===== src/rtl/fu_wb_arbiter.sv =====
// Writeback/CDB arbiter: per-unit result FIFOs feed up to CDB_W broadcast ports
// each cycle under round-robin arbitration, with back-pressure and flush squash.
module fu_wb_arbiter #(
  parameter int NUM_FU    = 4,
  parameter int CDB_W     = 2,
  parameter int BUF_DEPTH = 2,
  parameter int DATA_W    = 64,
  parameter int PRF_IDX_W = 6,
  parameter int ROB_IDX_W = 5
) (
  input  logic                        clk,
  input  logic                        rst,
  input  logic                        flush_i,
  input  logic [NUM_FU-1:0]           fu_vld_i,
  input  logic [NUM_FU-1:0]           fu_wr_i,
  input  logic [NUM_FU*PRF_IDX_W-1:0] fu_tag_i,
  input  logic [NUM_FU*DATA_W-1:0]    fu_value_i,
  input  logic [NUM_FU*ROB_IDX_W-1:0] fu_rob_idx_i,
  output logic [NUM_FU-1:0]           fu_rdy_o,
  output logic [CDB_W-1:0]            cdb_vld_o,
  output logic [CDB_W-1:0]            cdb_wr_o,
  output logic [CDB_W*PRF_IDX_W-1:0]  cdb_tag_o,
  output logic [CDB_W*DATA_W-1:0]     cdb_value_o,
  output logic [CDB_W*ROB_IDX_W-1:0]  cdb_rob_idx_o
);

  localparam int PTR_W = $clog2(BUF_DEPTH);
  localparam int CNT_W = $clog2(BUF_DEPTH + 1);
  localparam int RR_W  = $clog2(NUM_FU);

  typedef struct packed {
    logic                 wr;
    logic [PRF_IDX_W-1:0] tag;
    logic [DATA_W-1:0]    value;
    logic [ROB_IDX_W-1:0] rob_idx;
  } entry_t;

  entry_t             buf_q  [NUM_FU][BUF_DEPTH];
  logic [PTR_W-1:0]   head_q [NUM_FU];
  logic [PTR_W-1:0]   tail_q [NUM_FU];
  logic [CNT_W-1:0]   cnt_q  [NUM_FU];
  logic [RR_W-1:0]    rr_q, rr_d;

  entry_t             in_ent [NUM_FU];
  entry_t             cand   [NUM_FU];
  logic [NUM_FU-1:0]  rdy, nonempty, accept, req, gnt, push, pop;
  logic [NUM_FU-1:0]  port_oh [CDB_W];

  logic [CDB_W-1:0]           vld_d, vld_q, wr_d, wr_q;
  logic [CDB_W*PRF_IDX_W-1:0] tag_d, tag_q;
  logic [CDB_W*DATA_W-1:0]    value_d, value_q;
  logic [CDB_W*ROB_IDX_W-1:0] rob_d, rob_q;

  // Stage 0: channel requests; the FIFO head takes priority over the bypassed input
  always_comb begin
    for (int k = 0; k < NUM_FU; k++) begin
      in_ent[k].wr      = fu_wr_i[k];
      in_ent[k].tag     = fu_tag_i[k*PRF_IDX_W +: PRF_IDX_W];
      in_ent[k].value   = fu_value_i[k*DATA_W +: DATA_W];
      in_ent[k].rob_idx = fu_rob_idx_i[k*ROB_IDX_W +: ROB_IDX_W];
      nonempty[k]       = (cnt_q[k] != '0);
      rdy[k]            = (cnt_q[k] != CNT_W'(BUF_DEPTH));
      accept[k]         = fu_vld_i[k] & rdy[k] & ~flush_i;
      req[k]            = nonempty[k] | accept[k];
      cand[k]           = nonempty[k] ? buf_q[k][head_q[k]] : in_ent[k];
    end
  end

  assign fu_rdy_o = rdy;

  // Round-robin scan from rr_q; the n-th requester found is routed to port n
  always_comb begin
    int n;
    n    = 0;
    gnt  = '0;
    rr_d = rr_q;
    for (int p = 0; p < CDB_W; p++) port_oh[p] = '0;
    for (int i = 0; i < NUM_FU; i++) begin
      for (int k = 0; k < NUM_FU; k++) begin
        if (!flush_i && req[k] && n < CDB_W && k == (int'(rr_q) + i) % NUM_FU) begin
          gnt[k] = 1'b1;
          for (int p = 0; p < CDB_W; p++) if (p == n) port_oh[p][k] = 1'b1;
          n    = n + 1;
          rr_d = RR_W'((k + 1) % NUM_FU);
        end
      end
    end
  end

  always_comb begin
    for (int k = 0; k < NUM_FU; k++) begin
      pop[k]  = gnt[k] & nonempty[k];
      push[k] = accept[k] & ~(gnt[k] & ~nonempty[k]);
    end
  end

  always_comb begin
    entry_t sel;
    vld_d   = '0;
    wr_d    = '0;
    tag_d   = '0;
    value_d = '0;
    rob_d   = '0;
    for (int p = 0; p < CDB_W; p++) begin
      sel = '0;
      for (int k = 0; k < NUM_FU; k++) if (port_oh[p][k]) sel = cand[k];
      vld_d[p]                          = |port_oh[p];
      wr_d[p]                           = sel.wr;
      tag_d[p*PRF_IDX_W +: PRF_IDX_W]   = sel.wr ? sel.tag : '0;
      value_d[p*DATA_W +: DATA_W]       = sel.value;
      rob_d[p*ROB_IDX_W +: ROB_IDX_W]   = sel.rob_idx;
    end
  end

  // Stage 1: FIFO bookkeeping and broadcast registers
  always_ff @(posedge clk) begin
    if (rst || flush_i) begin
      rr_q <= '0;
      for (int k = 0; k < NUM_FU; k++) begin
        head_q[k] <= '0;
        tail_q[k] <= '0;
        cnt_q[k]  <= '0;
      end
    end else begin
      rr_q <= rr_d;
      for (int k = 0; k < NUM_FU; k++) begin
        if (push[k]) tail_q[k] <= tail_q[k] + PTR_W'(1);
        if (pop[k])  head_q[k] <= head_q[k] + PTR_W'(1);
        if (push[k] && !pop[k])      cnt_q[k] <= cnt_q[k] + CNT_W'(1);
        else if (!push[k] && pop[k]) cnt_q[k] <= cnt_q[k] - CNT_W'(1);
      end
    end
  end

  always_ff @(posedge clk) begin
    for (int k = 0; k < NUM_FU; k++)
      if (push[k]) buf_q[k][tail_q[k]] <= in_ent[k];
  end

  always_ff @(posedge clk) begin
    if (rst) begin
      vld_q   <= '0;
      wr_q    <= '0;
      tag_q   <= '0;
      value_q <= '0;
      rob_q   <= '0;
    end else begin
      vld_q   <= vld_d;
      wr_q    <= wr_d;
      tag_q   <= tag_d;
      value_q <= value_d;
      rob_q   <= rob_d;
    end
  end

  assign cdb_vld_o     = vld_q;
  assign cdb_wr_o      = wr_q;
  assign cdb_tag_o     = tag_q;
  assign cdb_value_o   = value_q;
  assign cdb_rob_idx_o = rob_q;

endmodule


===== config.mk =====
export PLATFORM = asap7
export DESIGN_NAME = fu_wb_arbiter
export DESIGN_NICKNAME = d
export VERILOG_FILES = /design/src/rtl/fu_wb_arbiter.sv
export SDC_FILE = /design/constraint.sdc
export NUM_CORES = 1
export LEC_CHECK = 0
export BUFFER_PORTS_ARGS = -buffer_cell BUFx3_ASAP7_75t_R
export CORE_ASPECT_RATIO = 1.2
export CORE_UTILIZATION = 54
export CORNER = TC
export DETAILED_ROUTE_END_ITERATION = 12
export GPL_ROUTABILITY_DRIVEN = 0
export HOLD_SLACK_MARGIN = 10.0
export PLACE_DENSITY = 0.79
export SYNTH_ARGS = -nofsm -noshare
export SYNTH_HDL_FRONTEND = slang
export SYNTH_SLANG_ARGS = --single-unit
export TNS_END_PERCENT = 5

===== constraint.sdc =====
# times in ps, capacitances in fF
create_clock -name clk -period 645 [get_ports clk]
set_input_delay 0 -clock clk [delete_from_list [all_inputs] [get_ports clk]]
set_output_delay 0 -clock clk [all_outputs]
set_load 2 [all_outputs]

* Word-level counts from Yosys, hierarchy flattened *
Memories as Yosys holds them, arrays and structs flattened.
Index checks and enable logic that the tools add are counted.

operators by class
  add/sub/neg operators = 33
  order comparisons = 27
  eq/ne operators = 31
  mux-type cells = 212
  bitwise operators = 62
  reduce and logical (&&, ||, !) cells = 89

operator list
  operator                                                                       count
  76-bit 2-to-1 mux                                                              28
  32-bit zero test                                                               19
  152-bit 2-to-1 mux                                                             4
  2-bit by 32-bit equality test with 1-bit output, first input constant          15
  32-bit by 3-bit less-than comparator with 1-bit output, second input constant  15
  32-bit by 2-bit adder with 32-bit output, second input constant                14
  32-bit 2-to-1 mux                                                              14
  76-bit demux with 1-bit select                                                 4
  1-bit 2-to-1 mux                                                               139
  1-bit logical AND                                                              47
  2-bit 2-to-1 mux                                                               23
  1-bit AND                                                                      20
  1-bit bitwise OR                                                               20
  3-bit equality test, first input constant                                      6
  2-bit greater-or-equal comparator, second input constant                       8
  1-bit NOT with 2-bit output                                                    8
  15-bit nonzero test                                                            1
  2-bit OR reduction                                                             6
  1-bit NOT                                                                      11
  2-bit by 1-bit adder with 2-bit output, second input constant                  5
  2-bit by 3-bit equality test with 1-bit output, first input constant           3
  1-bit zero test                                                                9
  1-bit adder, second input constant                                             8
  2-bit by 1-bit less-than comparator with 1-bit output, second input constant   4
  other kinds (9)                                                                23

word-level totals
  register bits after elaboration = 156
  memory bits (writable) = 624
  input port bits = 311
  output and inout port bits = 158
  memories = 4

memories
  memory  words  bits a word  rd ports  clocked after memory_dff  write ports  line  RTL
  buf_q   4      152          4         0                         4            38    entry_t buf_q [NUM_FU][BUF_DEPTH];
  cnt_q   4      2            4         0                         4            41    logic [CNT_W-1:0] cnt_q [NUM_FU];
  head_q  4      1            4         0                         4            39    logic [PTR_W-1:0] head_q [NUM_FU];
  tail_q  4      1            4         0                         4            40    logic [PTR_W-1:0] tail_q [NUM_FU];

* Logic depth before layout (Yosys ltp) *
  depth after elaboration = 77
  depth in mapped cells = 25
  gate-level depth less buffers = 16

* Worst setup path after synthesis *
OpenSTA, ideal clock, no wires.

  path type = reg2reg
  from = memory cnt_q[0][1] (netlist name)
  to = memory buf_q[2][0] (netlist name)
  setup time = 18.0 ps
  data arrival time = 622.5 ps
  data required time = 627.0 ps
  path slack = 4.5 ps
  stages on the path, launching flop included = 22
  path buffers = 6
  clock period less this slack = 640.5 ps
  cells stage by stage = DFFHQNx1 BUFx3 NAND2x1 OA21x2 BUFx3 AND2x2 AO21x1 AO21x1 BUFx2 FAx1 INVx1 AND3x1 AO31x2 OR3x2 AND3x1 AND4x2 OA21x2 OR3x1 BUFx3 BUFx4f BUFx2 OA21x2

RTL lines
  item         line
  from (decl)  41
  to (decl)    38

==> metrics.md <==
| Metric | Value |
|---|---|
| Outcome | complete, no violations |
| Routed len/inst | 2.53 um |
| M4 GRT Util | 4.18% |
| Max-slew violation count | 0 |
| Mapped Avg Cell Area | 0.125 um2 |
| Chip Width | 31.3 um |
| Simple-Gate Fraction of Synth Area | 18.7% |
| Die area | 0.00116 mm2 |
| Worst EP required | 728 ps |
| Adder-cell share of the synthesized area | 0.0604% |
| Reg-to-Reg End | buf_q[2][24] |
| Arrival @ worst endpoint | 726 ps |
| Xor/xnor share of the synthesized area | less than 1% |
| Flop2flop setup slack | 3 ps |
| Worst skew pair latency | 105 ps |
| Detailed Routing Iterations Pass 1 | 6 |
| Hold path startpoint | fu_value_i[140] |
| Crit path kind | flop to flop |
| Syn Nets | 4,756 |
| Sequential cell area fraction in the yosys report | about 40% |
| Antenna Nets Post-Route | 0 |
| Pint | 4.57 mW |
| Crit path to | buf_q[2][24] |
| Deepest clock path buffer count | 3 |
| Maxcap violations | 0 |
| Reg power frac | about 44% |
| GR Util M2 | 30.6% |
| Register area | between 200 and 250 um2 |
| Slew margin rel. | between 5 and 6% |
| Initial Utilization | 54.5% |
| PwrDens | 9080 mW/mm2 |
| Clock power share | 16.6% |
| Total number of vias | ~51k |
| Mapped Cells | 4,444 |
| Setup crit end kind | flop |
| Vias per cell | 7.33 |
| R2R Path Start | cnt_q[3][0] |
| Critical path startpoint category | flop |
| Dominant synthesized flop cell | DFFHQNx1 |
| Busiest layer in global routing | M3 |
| Sw power | between 2 and 2.5 mW |
| Cell variety after synth | 48 |
| Clk slew on worst S/H paths | 19 ps |
| Chip Height | 37.1 um |
| Ratio of cells with drive above 1 in the final layout | 49.9% |
| Largest net degree at the start of global routing | 108 |
| GRT Total Usage | 16.2% |
| FP Rows | about 130 |
| Num CTS Buffers | 42 |
| Unrepaired setup endpoints after global routing | yes |
| CTS tree | built |
| YS warnings | 1 |
| Main combinational cell family by area after synthesis | compound AO/OA/AOI/OAI gates |
| Sw frac | 32.2% |
| Nets | 6,850 |
| M3 Resource Use GR | a little over a third |
| Syn Std Cell Area | 555 um2 |
| First-pass GRT wire length | 23,500 um |
| # fillers | approximately 4.8k |
| Multi-input logic area | about 280 um2 |
| Final Hold Fails | 0 |
| Crit path launch | cnt_q[3][0] |
| Core Footprint | 0.00102 mm2 |
| Area Growth Syn to Fin | 33.7% |
| Total gr overflow | 0 |
| Number of remaining DRC errors | 0 |
| Post-synthesis compound-gate area fraction | approximately 30% |
| Worst-Margin Slew | 302 ps |
| FF-to-FF path depth | 19 |
| Post-synth ARST share | 0% |
| Max VDD drop | 3950 uV |
| N_diodes | 0 |
| End-of-flow core utilization | 72.9% |
| Port-buffer cells | 468 |
| DRT iter0 DRCs | 1,412 |
| Synth Register Bits | 780 |
| Number of I/O pins | 469 |
| Max Clk Rate | 1560 MHz |
| Hold/Removal Path Class | input pin to flop |
| Post-DP Area | 586 um2 |
| Clk_skew | 12.9 ps |
| Period utilization | around 100% |
| Dpl hpwl | about 11,000 um |
| Leak Pwr | 672 nW |
| Final min period | 642 ps |
| H-tree depth | 2 |
| Comb pwr share | ~40% |
| Final WL | roughly 17,000 um |
| CTS Sinks | 780 |
| Critical Path Fanout Max | 25 |
| Vias in the first global route | ~42k |
| Design Area, Final | 742 um2 |
| # setup viols final | 0 |
| Root Driver | BUFx8 |
-- power by group through the flow --
stage                     combinational, mW  sequential, mW  clock [mW]
final                                  2.69            2.93        1.12
after floorplan                        2.01            2.91           0
after CTS                              2.52            2.92        1.11
after global placement                 2.38            2.96           0
after detailed placement               2.40            2.97           0
after global routing                   2.78            2.96        1.15
-- area by class of cell --
| type | instances | area share (%) |
|---|---|---|
| Clock buffer | 67 | 2.43 |
| Clock inverter | 10 | 0.145 |
| Inverter | 446 | 2.64 |
| Multi-Input combinational cell | 2850 | 37.4 |
| Sequential cell | 780 | 30.7 |
| Tap cell | 323 | 1.27 |
| Timing Repair Buffer | 2418 | 25.5 |
-- flip-flops by register name (all words and copies together) (netlist names) --
signal         flops
head_q             4
cdb_wr_o           2
buf_q            608
tail_q             4
cnt_q              8
cdb_rob_idx_o     10
cdb_value_o      128
rr_q               2
cdb_tag_o         12
cdb_vld_o          2
-- metal layers --
| metal | up-vias | wire (um) | share of wire [%] |
|---|---|---|---|
| M1 | 19200 | - | - |
| M2 | 26500 | 4890 | 28 |
| M3 | 4149 | 9210 | 53 |
| M4 | 623 | 2050 | 12 |
| M5 | 14 | 1240 | 7.1 |
| M6 | 10 | 1 | 0.0057 |
| M7 | - | 55 | 0.32 |
-- Yosys cell counts (2+ instances only) --
| cell type | instances | share of area [%] |
|---|---|---|
| AND2x2 | 108 | 1.7 |
| BUFx12f | 3 | 0.14 |
| AOI21x1 | 9 | 0.19 |
| AOI211x1 | 3 | 0.095 |
| OR4x1 | 2 | 0.037 |
| OR3x1 | 11 | 0.17 |
| OR2x2 | 49 | 0.77 |
| NOR2x1 | 546 | 8.6 |
| AO21x1 | 924 | 15 |
| OA211x2 | 321 | 6.7 |
| AO22x1 | 46 | 1.1 |
| AO222x2 | 75 | 2.4 |
| BUFx6f | 22 | 0.58 |
| AO32x1 | 49 | 1.0 |
| OA21x2 | 179 | 3.3 |
| OAI21x1 | 7 | 0.15 |
| INVx2 | 2 | 0.021 |
| XOR2x2 | 2 | 0.058 |
| NOR2x2 | 4 | 0.11 |
| OA31x2 | 2 | 0.079 |
| AO221x1 | 35 | 0.92 |
| AOI22x1 | 2 | 0.053 |
| DFFHQNx1 | 780 | 41 |
| INVx1 | 444 | 3.5 |
| BUFx4f | 12 | 0.25 |
| BUFx2 | 243 | 3.2 |
| AND3x1 | 40 | 0.63 |
| NAND2x1 | 404 | 6.4 |
| BUFx3 | 88 | 1.4 |
| XNOR2x2 | 11 | 0.32 |
| AND4x2 | 2 | 0.042 |
| OA22x2 | 2 | 0.053 |
| AND2x4 | 2 | 0.053 |
-- placed cells by master (no fill, tap or decap), types with 5 or more instances in the layout --
cell type  synthesis  final
BUFx2            243   1862
AO21x1           924    919
DFFHQNx1         780    776
NOR2x1           546    545
BUFx3             88    516
INVx1            444    441
NAND2x1          404    404
OA211x2          321    321
OA21x2           179    179
AND2x2           108    106
AO222x2           75     75
OR2x2             49     49
AO32x1            49     49
AO22x1            46     46
AND3x1            40     40
BUFx16f            0     39
AO221x1           35     33
BUFx6f            22     27
BUFx10             0     17
OR3x1             11     11
XNOR2x2           11     11
AOI21x1            9      9
INVx3              0      8
OAI21x1            7      7
BUFx4f            12      7
BUFx24             0      7
AO21x2             1      6
NOR2x2             4      5
BUFx8              0      5
BUFx12f            3      5
-- critical path, stage by stage (launching register included) --
cell and delay, ps:
DFFHQNx1 58, AND2x4 23, AO21x1 25, NOR2x1 20, AO22x1 31, AO21x2 32
FAx1 49, BUFx3 29, BUFx6f 23, AO21x1 24, OA22x2 25, OA21x2 32
AO21x1 34, AND4x2 32, OA21x2 29, OR3x1 32, BUFx10 32, BUFx12f 32
NAND2x1 17, OA21x2 23
-- worst min path at each step --
stage	to	slack, ps	cells after the start
2_1_floorplan	cdb_vld_o[0]	-5	1
3_3_place_gp	cdb_vld_o[0]	25	2
3_5_place_dp	cdb_vld_o[0]	24	2
4_1_cts	buf_q[0][37]	-84	2
5_1_grt	buf_q[2][17]	8	7
6_report	buf_q[2][17]	11	7
-- metrics by stage --
step	instances	setup WS (ps)	hold slack, ps	power [mW]	TNS, ps
2_1_floorplan	4444	4.53	-5.29	4.92	0
3_3_place_gp	4955	1.50	25.3	5.34	0
3_5_place_dp	4955	-6.77	24.1	5.37	-129
4_1_cts	6042	7.62	-83.7	6.55	0
5_1_grt	6894	-9.83	8.09	6.89	-249
6_report	6894	2.52	11.3	6.74	0
-- kinds of logic (layout without fill, tap and decap cells) --
kind of cell / after synthesis / count (layout)
compound gates: 1659 / 1659
xor+xnor: 14 / 14
fa+ha+maj: 2 / 2
buf+inv: 814 / 2941
flops: 780 / 780
simple gates: 1175 / 1175
-- repair_timing --
action / 4_1_cts / 5_1_grt
endpoints found under the setup margin: 61 / 399
hold endpoints to repair: 779 / 455
setup buffers: 1 / 3
cloned: 0 / 1
resized for setup: 0 / 29
pin swaps: 1 / 6
hold buffers: 1009 / 848
Note: power is estimated with default switching activity, not from simulation.
